$ cat src/rtl/seg7_scan_driver.sv
// seg7_scan_driver: double-buffered 4-digit multiplexed common-anode 7-segment driver with valid/ready input
module seg7_scan_driver #(
  parameter int REFRESH_DIV = 50000,
  parameter int GUARD = 2
) (
  input  logic       clk,
  input  logic       reset,
  input  logic [3:0] din_x,
  input  logic [3:0] din_y,
  input  logic [3:0] din_z,
  input  logic [1:0] din_pos,
  input  logic       din_valid,
  output logic       din_ready,
  input  logic       pos_en,
  input  logic       blank_lz,
  output logic [3:0] an,
  output logic [6:0] seg,
  output logic       dp,
  output logic       frame_start
);
  localparam int DW = $clog2(REFRESH_DIV);
  localparam logic [6:0] HEX [16] = '{7'h40, 7'h79, 7'h24, 7'h30, 7'h19, 7'h12, 7'h02, 7'h78,
                                      7'h00, 7'h10, 7'h08, 7'h03, 7'h46, 7'h21, 7'h06, 7'h0E};
  logic [DW-1:0] div;
  logic [1:0]    slot;
  logic          pending;
  logic [13:0]   shadow, active;
  logic [3:0]    ax, ay, az;
  logic [1:0]    ap;
  logic          tc, fb, guard, blank_x, blank_y;
  logic [6:0]    pos_seg, digit_seg;
  assign {ax, ay, az, ap} = active;
  assign tc = div == DW'(REFRESH_DIV - 1);
  assign fb = tc & (slot == 2'd0);
  assign guard = div < DW'(GUARD);
  assign frame_start = fb;
  assign din_ready = ~pending;
  assign dp = 1'b1;
  assign blank_x = blank_lz & (ax == 4'd0);
  assign blank_y = blank_x & (ay == 4'd0);
  always_comb begin
    pos_seg = !pos_en ? 7'h7F : ap == 2'd3 ? 7'h3F : HEX[{2'b00, ap}];
    digit_seg = slot == 2'd3 ? pos_seg :
                slot == 2'd2 ? (blank_x ? 7'h7F : HEX[ax]) :
                slot == 2'd1 ? (blank_y ? 7'h7F : HEX[ay]) : HEX[az];
  end
  always_ff @(posedge clk or negedge reset) begin
    if (!reset) begin
      div <= '0;
      slot <= 2'd3;
      pending <= 1'b0;
      shadow <= '0;
      active <= '0;
      an <= 4'hF;
      seg <= 7'h7F;
    end else begin
      div <= tc ? '0 : div + DW'(1);
      // slot 0 wraps back to 3 on the frame boundary
      if (tc) slot <= slot - 2'd1;
      an <= guard ? 4'hF : ~(4'b0001 << slot);
      seg <= guard ? 7'h7F : digit_seg;
      if (fb & pending) begin
        active <= shadow;
        pending <= 1'b0;
      end else if (din_valid & ~pending) begin
        shadow <= {din_x, din_y, din_z, din_pos};
        pending <= 1'b1;
      end
    end
  end
endmodule

$ cat config.mk
export PLATFORM = ihp-sg13g2
export DESIGN_NAME = seg7_scan_driver
export DESIGN_NICKNAME = d
export VERILOG_FILES = /design/src/rtl/seg7_scan_driver.sv
export SDC_FILE = /design/constraint.sdc
export NUM_CORES = 1
export LEC_CHECK = 0
export BUFFER_PORTS_ARGS = -buffer_cell sg13g2_buf_4
export CAP_MARGIN = 10
export CORE_AREA = 22 22 130 160
export DETAILED_ROUTE_END_ITERATION = 16
export DIE_AREA = 0 0 152 182
export GPL_ROUTABILITY_DRIVEN = 0
export PLACE_DENSITY = 0.7
export SLEW_MARGIN = 10
export SYNTH_ARGS = -nofsm -noshare
export SYNTH_HDL_FRONTEND = slang
export SYNTH_SLANG_ARGS = --single-unit
$ cat constraint.sdc
create_clock -name clk -period 4.1 [get_ports clk]
set_input_delay 0.82 -clock clk [delete_from_list [all_inputs] [get_ports clk]]
set_output_delay 0.82 -clock clk [all_outputs]
set_load 0.02 [all_outputs]
# Yosys cells after proc, flatten, opt, wreduce, memory -nomap -nowiden
# Memories as Yosys holds them, arrays and structs flattened.
# Index checks and enable logic that the tools add are counted.
# Widths: inputs -> output; s select.
[word_totals]
reg_bits = 58
latchBits = 0
ram_bits = 0
romBits = 448
in_bits = 19
output_inout_bits = 14
wordCells = 61
memories = 4
[op_classes]
n_addsub = 2
mul = 0
div_mod_pow = 0
magnitude_cmp = 5
eq_ne = 5
shifts = 1
mux = 20
bitwise_logic = 12
n_reduce_logical = 5
[memory_table]
columns = ["name", "depth", "word_bits", "read_ports", "rd_ports_with_merged_regs", "wr", "line", "text"]
rows = [
  ["(name not given)", 16, 7, 1, 0, 0, "45", "slot == 2'd1 ? (blank_y ? 7'h7F : HEX[ay]) : HEX[az];"],
  ["(name not given)", 16, 7, 1, 0, 0, "45", ""],
  ["(name not given)", 16, 7, 1, 0, 0, "44", "slot == 2'd2 ? (blank_x ? 7'h7F : HEX[ax]) :"],
  ["(name not given)", 16, 7, 1, 0, 0, "42", "pos_seg = !pos_en ? 7'h7F : ap == 2'd3 ? 7'h3F : HEX[{2'b00, ap}];"],
]
[ops]
columns = ["cell", "count"]
rows = [
  ["$mux 7", 16],
  ["$ge 5x5->1 const B", 4],
  ["$add 16x1->16 const B", 1],
  ["$eq 16x16->1 const B", 1],
  ["$lt 16x2->1 const B", 1],
  ["$mux 16", 1],
  ["$not 4->5", 3],
  ["$logic_not 4->1", 2],
  ["$eq 2x2->1 const B", 3],
  ["$and 1x1->1", 5],
  ["$not 2->5", 1],
  ["$mux 4", 1],
  ["$not 4->4", 1],
  ["$shl 1x2->4 const A", 1],
  ["$eq 2x1->1 const B", 1],
  ["$logic_not 2->1", 1],
  ["$mux 1", 2],
  ["$not 1->1", 2],
  ["$reduce_and 2->1", 1],
  ["$reduce_bool 2->1", 1],
  ["$sub 2x1->2 const B", 1],
]

# Longest topological paths before layout
# Gate-level depths: netlist of run 1.
[depth]
depth_word = 9
ltp_mapped = 8
mapped_depth_nobuf = 5

# Least setup slack after synthesis of run 1
# Ideal clock, no wire load.
[synth_timing]
path_kind = "register -> output"
startpoint = "reg div[8]"
endpoint = "out frame_start"
arrival_ps = 857
t_required_ps = 3280
slack_ps = 2423
path_stages_with_launch = 5
path_buffers = 1
path_cell_list = "dfrbpq_1 and2_2 buf_8 nand4_1 nor4_1"
[synth_via]
elab_chain_cells = 2
[synth_lines]
columns = ["element", "line", "text"]
rows = [
  ["from (decl)", "24", "logic [DW-1:0] div;"],
  ["from (signal assigned)", "57", "div <= tc ? '0 : div + DW'(1);"],
  ["$eq 16x16->1", "33", "assign tc = div == DW'(REFRESH_DIV - 1);"],
  ["$and 1x1->1", "34", "assign fb = tc & (slot == 2'd0);"],
  ["to (decl)", "19", "output logic frame_start"],
]
# Every way passes these cells.

# Worst setup path in the final report of run 1
[layout_timing]
startpoint = "reg slot[1]"
endpoint = "out frame_start"
[layout_via]
elab_chain_cells = 2
[layout_lines]
columns = ["element", "line", "text"]
rows = [
  ["from (decl)", "25", "logic [1:0] slot;"],
  ["from (signal assigned)", "59", "if (tc) slot <= slot - 2'd1;"],
  ["$logic_not 2->1", "34", ""],
  ["$and 1x1->1", "34", ""],
]
# Every way passes these cells.

==> results.py, run 1 <==
metrics = {
    "detailed_routing": {
        "vias": 2471,
        "detail_route.iter0.violations": 107,
        "ant_nets": 0,
        "first_pass_iters": 4,
        "drc": 0,
        "vias_per_cell": 6.272,
        "wirelength_um": 9379,
        "routedWlPerCell_um": 23.80,
    },
    "worst_setup_path": {
        "slowest_delay_ps": 280,
        "cp-start-kind": "flop",
        "reg2reg_depth": 6,
        "crit_arrival_ps": 1320,
        "end_kind": "output pin",
        "crit_slowest_cell": "dfrbpq_1",
        "cp_num_buf_inv": 1,
        "path_max_fanout": 8,
        "r2r_slack_ps": 2650,
        "cp_top_family": "simple AND/OR/NAND/NOR gates",
        "timing.rr.start": "div[8]",
        "worstSetupPathType": "flop to output pin",
        "path_cells": "nand2_1 -> nor4_1 -> buf_4",
        "worst_r2r_endpoint": "active[5]",
        "required_ps": 3280,
    },
    "min_path": {
        "min_to": "div[12]",
        "hold_path_startpoint": "div[12]",
        "min_path_type": "flop to flop",
        "whs_path_depth": 1,
    },
    "status": {
        "outcome": "finished with violations",
        "violations": "fanout limit",
    },
    "grt": {
        "grt_overflow_total": 0,
        "grt_use_metal3_pct": 7.295,
        "antenna_found_initial": 0,
        "use_metal4_pct": 0.2989,
        "grt_max_degree": 17,
        "grt_pass1_vias": 2442,
        "grt_pass1_wl_um": 14930,
        "grt_util_metal2_pct": 12.57,
        "busiest_layer": "Metal2",
        "grtUsageTotal_pct": 4.866,
    },
    "layout": {
        "antennaDiodeCount": 0,
        "nFillCells": 870,
        "drive_above_1_share_pct": 12.94,
        "area.growth.synth_to_final_pct": 15.46,
        "postLayoutCoreUtil_pct": 44.74,
        "nets": 409,
        "instances_no_fill": 394,
    },
    "floorplan": {
        "dieArea_um2": 27660,
        "rows": 36,
        "die_h_um": 182,
        "io_pins": 33,
        "start_util_pct": 38.75,
        "tapCellCount": 0,
        "die_w_um": 152,
        "core_um2": 14630,
    },
    "pwr": {
        "p_switching_mw": 0.1849,
        "internal-power_mw": 1.082,
        "sw_frac_of_total_pct": 14.59,
        "p_per_area_nw_per_um2": 193.7,
        "leakage_nw": 542.5,
        "pwr-share-clk_pct": 36.6,
        "seqPwrFrac_pct": 60.6,
        "worst_ir_drop_vdd_uv": 1953,
        "power_mw": 1.268,
        "combPwrFrac_pct": 2.8,
    },
    "clocking": {
        "clockRootBuffer": "buf_4",
        "clk_pin_slew_worst_paths_ps": 30,
        "cts_buffers": 17,
        "clk_latency_ps": 340,
        "postCtsSetupRepairBufs": 0,
        "cts_resized": 0,
        "htreeDepth": 4,
        "cts.sinks": 58,
        "clock_path_buffers": 2,
        "cts_tree": "done",
        "hold_buffers": 0,
    },
    "run": {
        "maxCapViolCount": 0,
    },
    "place": {
        "placed_cells": 371,
        "hpwl_um": 7133,
        "io_buffer_count": 31,
    },
    "logic_synthesis": {
        "synth_cell_types": 31,
        "synth_fp_nets": 349,
        "yosys_warnings": 1,
        "avgSynthCellArea_um2": 17.18,
        "syn_area_um2": 5670,
        "yosysSeqAreaShare_pct": 50.11,
        "ys_ff_latch": 58,
        "synthCells": 330,
    },
    "sta": {
        "max_slew.worst_pin.slew_ps": 532.6,
        "setup_violations": 0,
        "whs_ps": 295.2,
        "fin_setup_tns_ps": 0,
        "rsz0062_at_grt": "false",
        "relSlewSlack_pct": 78.76,
        "skew_ps": 8.371,
        "drv_fanout": 1,
        "finalHoldViolCount": 0,
        "finalCriticalPeriod_ps": 2143,
        "slew_viol_final": 0,
        "period_share_pct": 52.28,
        "fmax_ghz": 0.4665,
    },
}
[through the flow]
| stage | setup slack (ps) | instance area (um^2) |
|---|---|---|
| 3_5_place_dp | 2158 | 6122 |
| 5_1_grt | 1812 | 6546 |
| 3_3_place_gp | 2204 | 6122 |
| 4_1_cts | 1928 | 6546 |
| 2_1_floorplan | 2423 | 5670 |
| 6_report | 1957 | 6546 |
[state kept, by name, summed over array words and instances, names as in the netlist]
| register | flops |
|---|---|
| div | 16 |
| slot | 2 |
| pending | 1 |
| an | 4 |
| active | 14 |
| seg | 7 |
| shadow | 14 |
[cell type report]
type | count | area [um^2] | share of cell area, %
clock buffer | 17 | 391.9 | 5.987
clock inverter | 6 | 32.66 | 0.4989
inverter | 26 | 141.5 | 2.162
multi-input combinational | 228 | 2486 | 37.97
sequential | 58 | 2841 | 43.40
tie | 1 | 7.258 | 0.1109
timing repair buffer | 58 | 645.9 | 9.867
[power by group through the flow]
| stage | Combinational, mW | Clock, mW | Sequential, mW |
|---|---|---|---|
| 2_1_floorplan | 0.0127 | 0 | 0.775 |
| 3_3_place_gp | 0.0360 | 0 | 0.775 |
| 3_5_place_dp | 0.0367 | 0 | 0.775 |
| 4_1_cts | 0.0368 | 0.472 | 0.768 |
| 5_1_grt | 0.0397 | 0.499 | 0.769 |
| 6_report | 0.0361 | 0.463 | 0.768 |
[worst reg2reg max path, stage by stage, from the launching register on]
cell      delay (ps)
dfrbpq_1         220
and2_2           160
nand4_1          180
nor3_2           130
and3_1           230
buf_1            210
mux2_1           200
[synth_stat cells, drive strengths merged]
| master | number | area share, % |
|---|---|---|
| xor2 | 7 | 1.8 |
| dfrbpq | 58 | 50 |
| nor2b | 2 | 0.32 |
| nor4 | 8 | 1.7 |
| or2 | 2 | 0.32 |
| and4 | 3 | 0.77 |
| a22oi | 2 | 0.38 |
| nand2b | 12 | 1.9 |
| nor2 | 35 | 4.5 |
| nand3 | 6 | 0.96 |
| and3 | 3 | 0.67 |
| mux2 | 28 | 9.0 |
| a221oi | 8 | 2.0 |
| and2 | 7 | 1.2 |
| nand4 | 10 | 1.9 |
| o21ai | 30 | 4.8 |
| inv | 26 | 2.5 |
| nor3 | 11 | 1.9 |
| a21o | 2 | 0.45 |
| buf | 17 | 3.4 |
| nand2 | 19 | 2.4 |
| nand3b | 1 | 0.22 |
| xnor2 | 15 | 3.8 |
| a21oi | 16 | 2.6 |
| or3 | 1 | 0.22 |
| tiehi | 1 | 0.13 |
[worst max path at each step]
stage               startpoint  slack (ps)  cells after the start          end
finish                 slot[1]        1960                      3  frame_start
global route           slot[1]        1810                      3  frame_start
global placement      blank_lz        2200                      6       seg[0]
floorplan               div[8]        2420                      4  frame_start
detailed placement    blank_lz        2160                      6       seg[0]
CTS                    slot[1]        1930                      3  frame_start
[cells in the final DEF, fill, tap and decap left out, types with 15 or more instances in the layout]
master	Yosys	layout
nor2_1	35	35
buf_8	2	16
dfrbpq_1	58	58
a21oi_1	16	16
buf_1	14	27
inv_1	26	32
buf_4	0	32
mux2_1	28	28
xnor2_1	15	15
o21ai_1	30	30
nand2_1	19	19
[cells by family after synthesis]
group | Yosys count | synth area share (%)
simple gates | 120 | 19.01
compound gates | 58 | 10.24
flops | 58 | 50.11
buf+inv | 43 | 5.920
mux | 28 | 8.960
xor+xnor | 22 | 5.632
other cells | 1 | 0.1280
[per-layer routing]
layer	vias to the layer above	wire, um
Metal2	1090	4702
Metal4	0	644
Metal5	-	0
Metal1	1305	-
Metal3	76	4032
Power figures use the tool's default switching activity.
==> run 2, diff against run 1 <==
--- a/config.mk
+++ b/config.mk
@@ -11,7 +11,7 @@
 export DETAILED_ROUTE_END_ITERATION = 16
 export DIE_AREA = 0 0 152 182
 export GPL_ROUTABILITY_DRIVEN = 0
-export PLACE_DENSITY = 0.7
+export PLACE_DENSITY = 0.72
 export SLEW_MARGIN = 10
 export SYNTH_ARGS = -nofsm -noshare
 export SYNTH_HDL_FRONTEND = slang
==> constraint.sdc (replaced) <==
create_clock -name clk -period 1.8 [get_ports clk]
set_input_delay 0.36 -clock clk [delete_from_list [all_inputs] [get_ports clk]]
set_output_delay 0.36 -clock clk [all_outputs]
set_load 0.02 [all_outputs]
==> run 2 against run 1 <==
Compared with the run above:
- the run still ends with fanout limit unresolved
- highest routed layer unchanged
- largest cell class unchanged
- routed wire length increased by 1.4%
- register-to-register slack worse by 2300 ps
- sequential power rose by 130%
==> results.py, run 2 (synthesized netlist as in run 1, its figures left out) <==
metrics = {
    "layout": {
        "finalInstanceArea_um2": 6584,
        "instances_no_fill": 397,
        "antennaDiodeCount": 0,
        "reg_top3": "div (16), active (14), shadow (14)",
        "largest_register": "div",
        "area.growth.synth_to_final_pct": 16.13,
        "nets": 412,
        "layout_commonest_cell": "dfrbpq_1",
        "drive_above_1_share_pct": 13.60,
        "final_cell_mix": "dfrbpq_1 (58), nor2_1 (35), buf_4 (33)",
        "postLayoutCoreUtil_pct": 45.00,
        "nFillCells": 894,
        "largest_reg_flops": 16,
    },
    "sta": {
        "fin_setup_tns_ps": 0,
        "skew_ps": 8.975,
        "slew_viol_final": 0,
        "finalCriticalPeriod_ps": 1626,
        "finalHoldViolCount": 0,
        "fmax_ghz": 0.6151,
        "drv_fanout": 1,
        "setup_ws_ps": 174.1,
        "whs_ps": 223.5,
        "relSlewSlack_pct": 81.45,
        "max_slew.worst_pin.slew_ps": 465.2,
        "period_share_pct": 90.33,
        "setup_violations": 0,
        "rsz0062_at_grt": "false",
    },
    "floorplan": {
        "io_pins": 33,
        "die_h_um": 182,
        "start_util_pct": 38.75,
        "die_w_um": 152,
        "dieArea_um2": 27660,
        "rows": 36,
        "tapCellCount": 0,
        "core_um2": 14630,
    },
    "clocking": {
        "clk_latency_ps": 330,
        "clock_path_buffers": 2,
        "clockRootBuffer": "buf_4",
        "cts.sinks": 58,
        "cts_tree": "done",
        "cts_buffers": 17,
        "htreeDepth": 4,
        "clk_pin_slew_worst_paths_ps": 30,
    },
    "grt": {
        "grtUsageTotal_pct": 4.945,
        "use_metal4_pct": 0,
        "grt_pass1_vias": 2485,
        "grt_util_metal2_pct": 13.02,
        "busiest_layer": "Metal2",
        "grt_pass1_wl_um": 15290,
        "grt_use_metal3_pct": 7.457,
        "grt_overflow_total": 0,
        "antenna_found_initial": 0,
        "grt_max_degree": 17,
    },
    "worst_setup_path": {
        "cp-start-kind": "flop",
        "slowest_delay_ps": 230,
        "end_kind": "output pin",
        "path_max_fanout": 4,
        "crit_arrival_ps": 1270,
        "path_cells": "nor4_2 -> nand2_1 -> nor4_1 -> buf_4",
        "cp_top_family": "simple AND/OR/NAND/NOR gates",
        "crit_slowest_cell": "nor4_1",
        "cp_num_buf_inv": 1,
        "worstSetupPathType": "flop to output pin",
        "required_ps": 1440,
    },
    "place": {
        "dpl-instance-area_um2": 6129,
        "io_buffer_count": 31,
        "hpwl_um": 7415,
        "place_ws_ps": 296.7,
        "placed_cells": 371,
    },
    "detailed_routing": {
        "drc": 0,
        "first_pass_iters": 4,
        "vias": 2455,
        "ant_nets": 0,
        "vias_per_cell": 6.184,
        "detail_route.iter0.violations": 151,
        "routedWlPerCell_um": 23.96,
        "wirelength_um": 9512,
    },
    "run": {
        "maxCapViolCount": 0,
    },
    "pwr": {
        "sw_frac_of_total_pct": 14.33,
        "seqPwrFrac_pct": 60.8,
        "pwr-share-clk_pct": 36.3,
        "p_per_area_nw_per_um2": 437.1,
        "worst_ir_drop_vdd_uv": 3393,
        "power_mw": 2.878,
        "combPwrFrac_pct": 2.9,
        "internal-power_mw": 2.465,
        "leakage_nw": 534.9,
        "p_switching_mw": 0.4125,
    },
    "min_path": {
        "min_path_type": "input pin to flop",
    },
    "status": {
        "violations": "fanout limit",
        "outcome": "finished with violations",
    },
}
[run 2: power by group through the flow]
| stage | registers [mW] | logic, mW | clock network, mW |
|---|---|---|---|
| floorplan | 1.77 | 0.0288 | 0 |
| global placement | 1.77 | 0.0833 | 0 |
| detailed placement | 1.77 | 0.0845 | 0 |
| CTS | 1.75 | 0.0852 | 1.07 |
| global route | 1.75 | 0.0917 | 1.13 |
| finish | 1.75 | 0.0838 | 1.04 |
[run 2: path summary, 6_finish.rpt]
path | slack, ps | cells past startpoint | endpoint | start
setup reg to reg | 350 | 6 | active[6] | div[8]
setup / recovery | 170 | 4 | frame_start | div[13]
max in group asynchronous | 1090 | 3 | shadow[6] | reset
hold / removal | 220 | 2 | shadow[12] | din_x[2]
hold reg to reg | 300 | 1 | div[0] | div[0]
min in group asynchronous | 230 | 1 | div[10] | reset
[run 2: layout make-up]
class                   count  area (um^2)  area share (%)
inverters                  26        141.5           2.149
repair buffers             61        676.8           10.28
tie cells                   1        7.258          0.1102
multi-input cells         228         2493           37.86
flip-flops and latches     58         2841           43.15
clock buffers              17        391.9           5.952
clock inverters             6        32.66          0.4960
[run 2: routing by layer]
layer	part of all wire, %	vias to the layer above	wire length (um)
Metal5	0	-	0
Metal4	4.1	0	390
Metal3	43	60	4100
Metal2	53	1082	5021
Metal1	-	1313	-
[run 2: timing repair]
action | 4_1_cts | 5_1_grt
endpoints found under the setup margin | 0 | 1
resized for setup | 0 | 1
hold buffers | 0 | 0
setup buffers | 0 | 3
[run 2: worst register-to-register path, stage delays in order, from the launching register on]
cell and delay, ps:
dfrbpq_1 210, and2_2 160, nand4_1 180, nor3_2 110, and3_1 290, buf_4 200
mux2_1 170
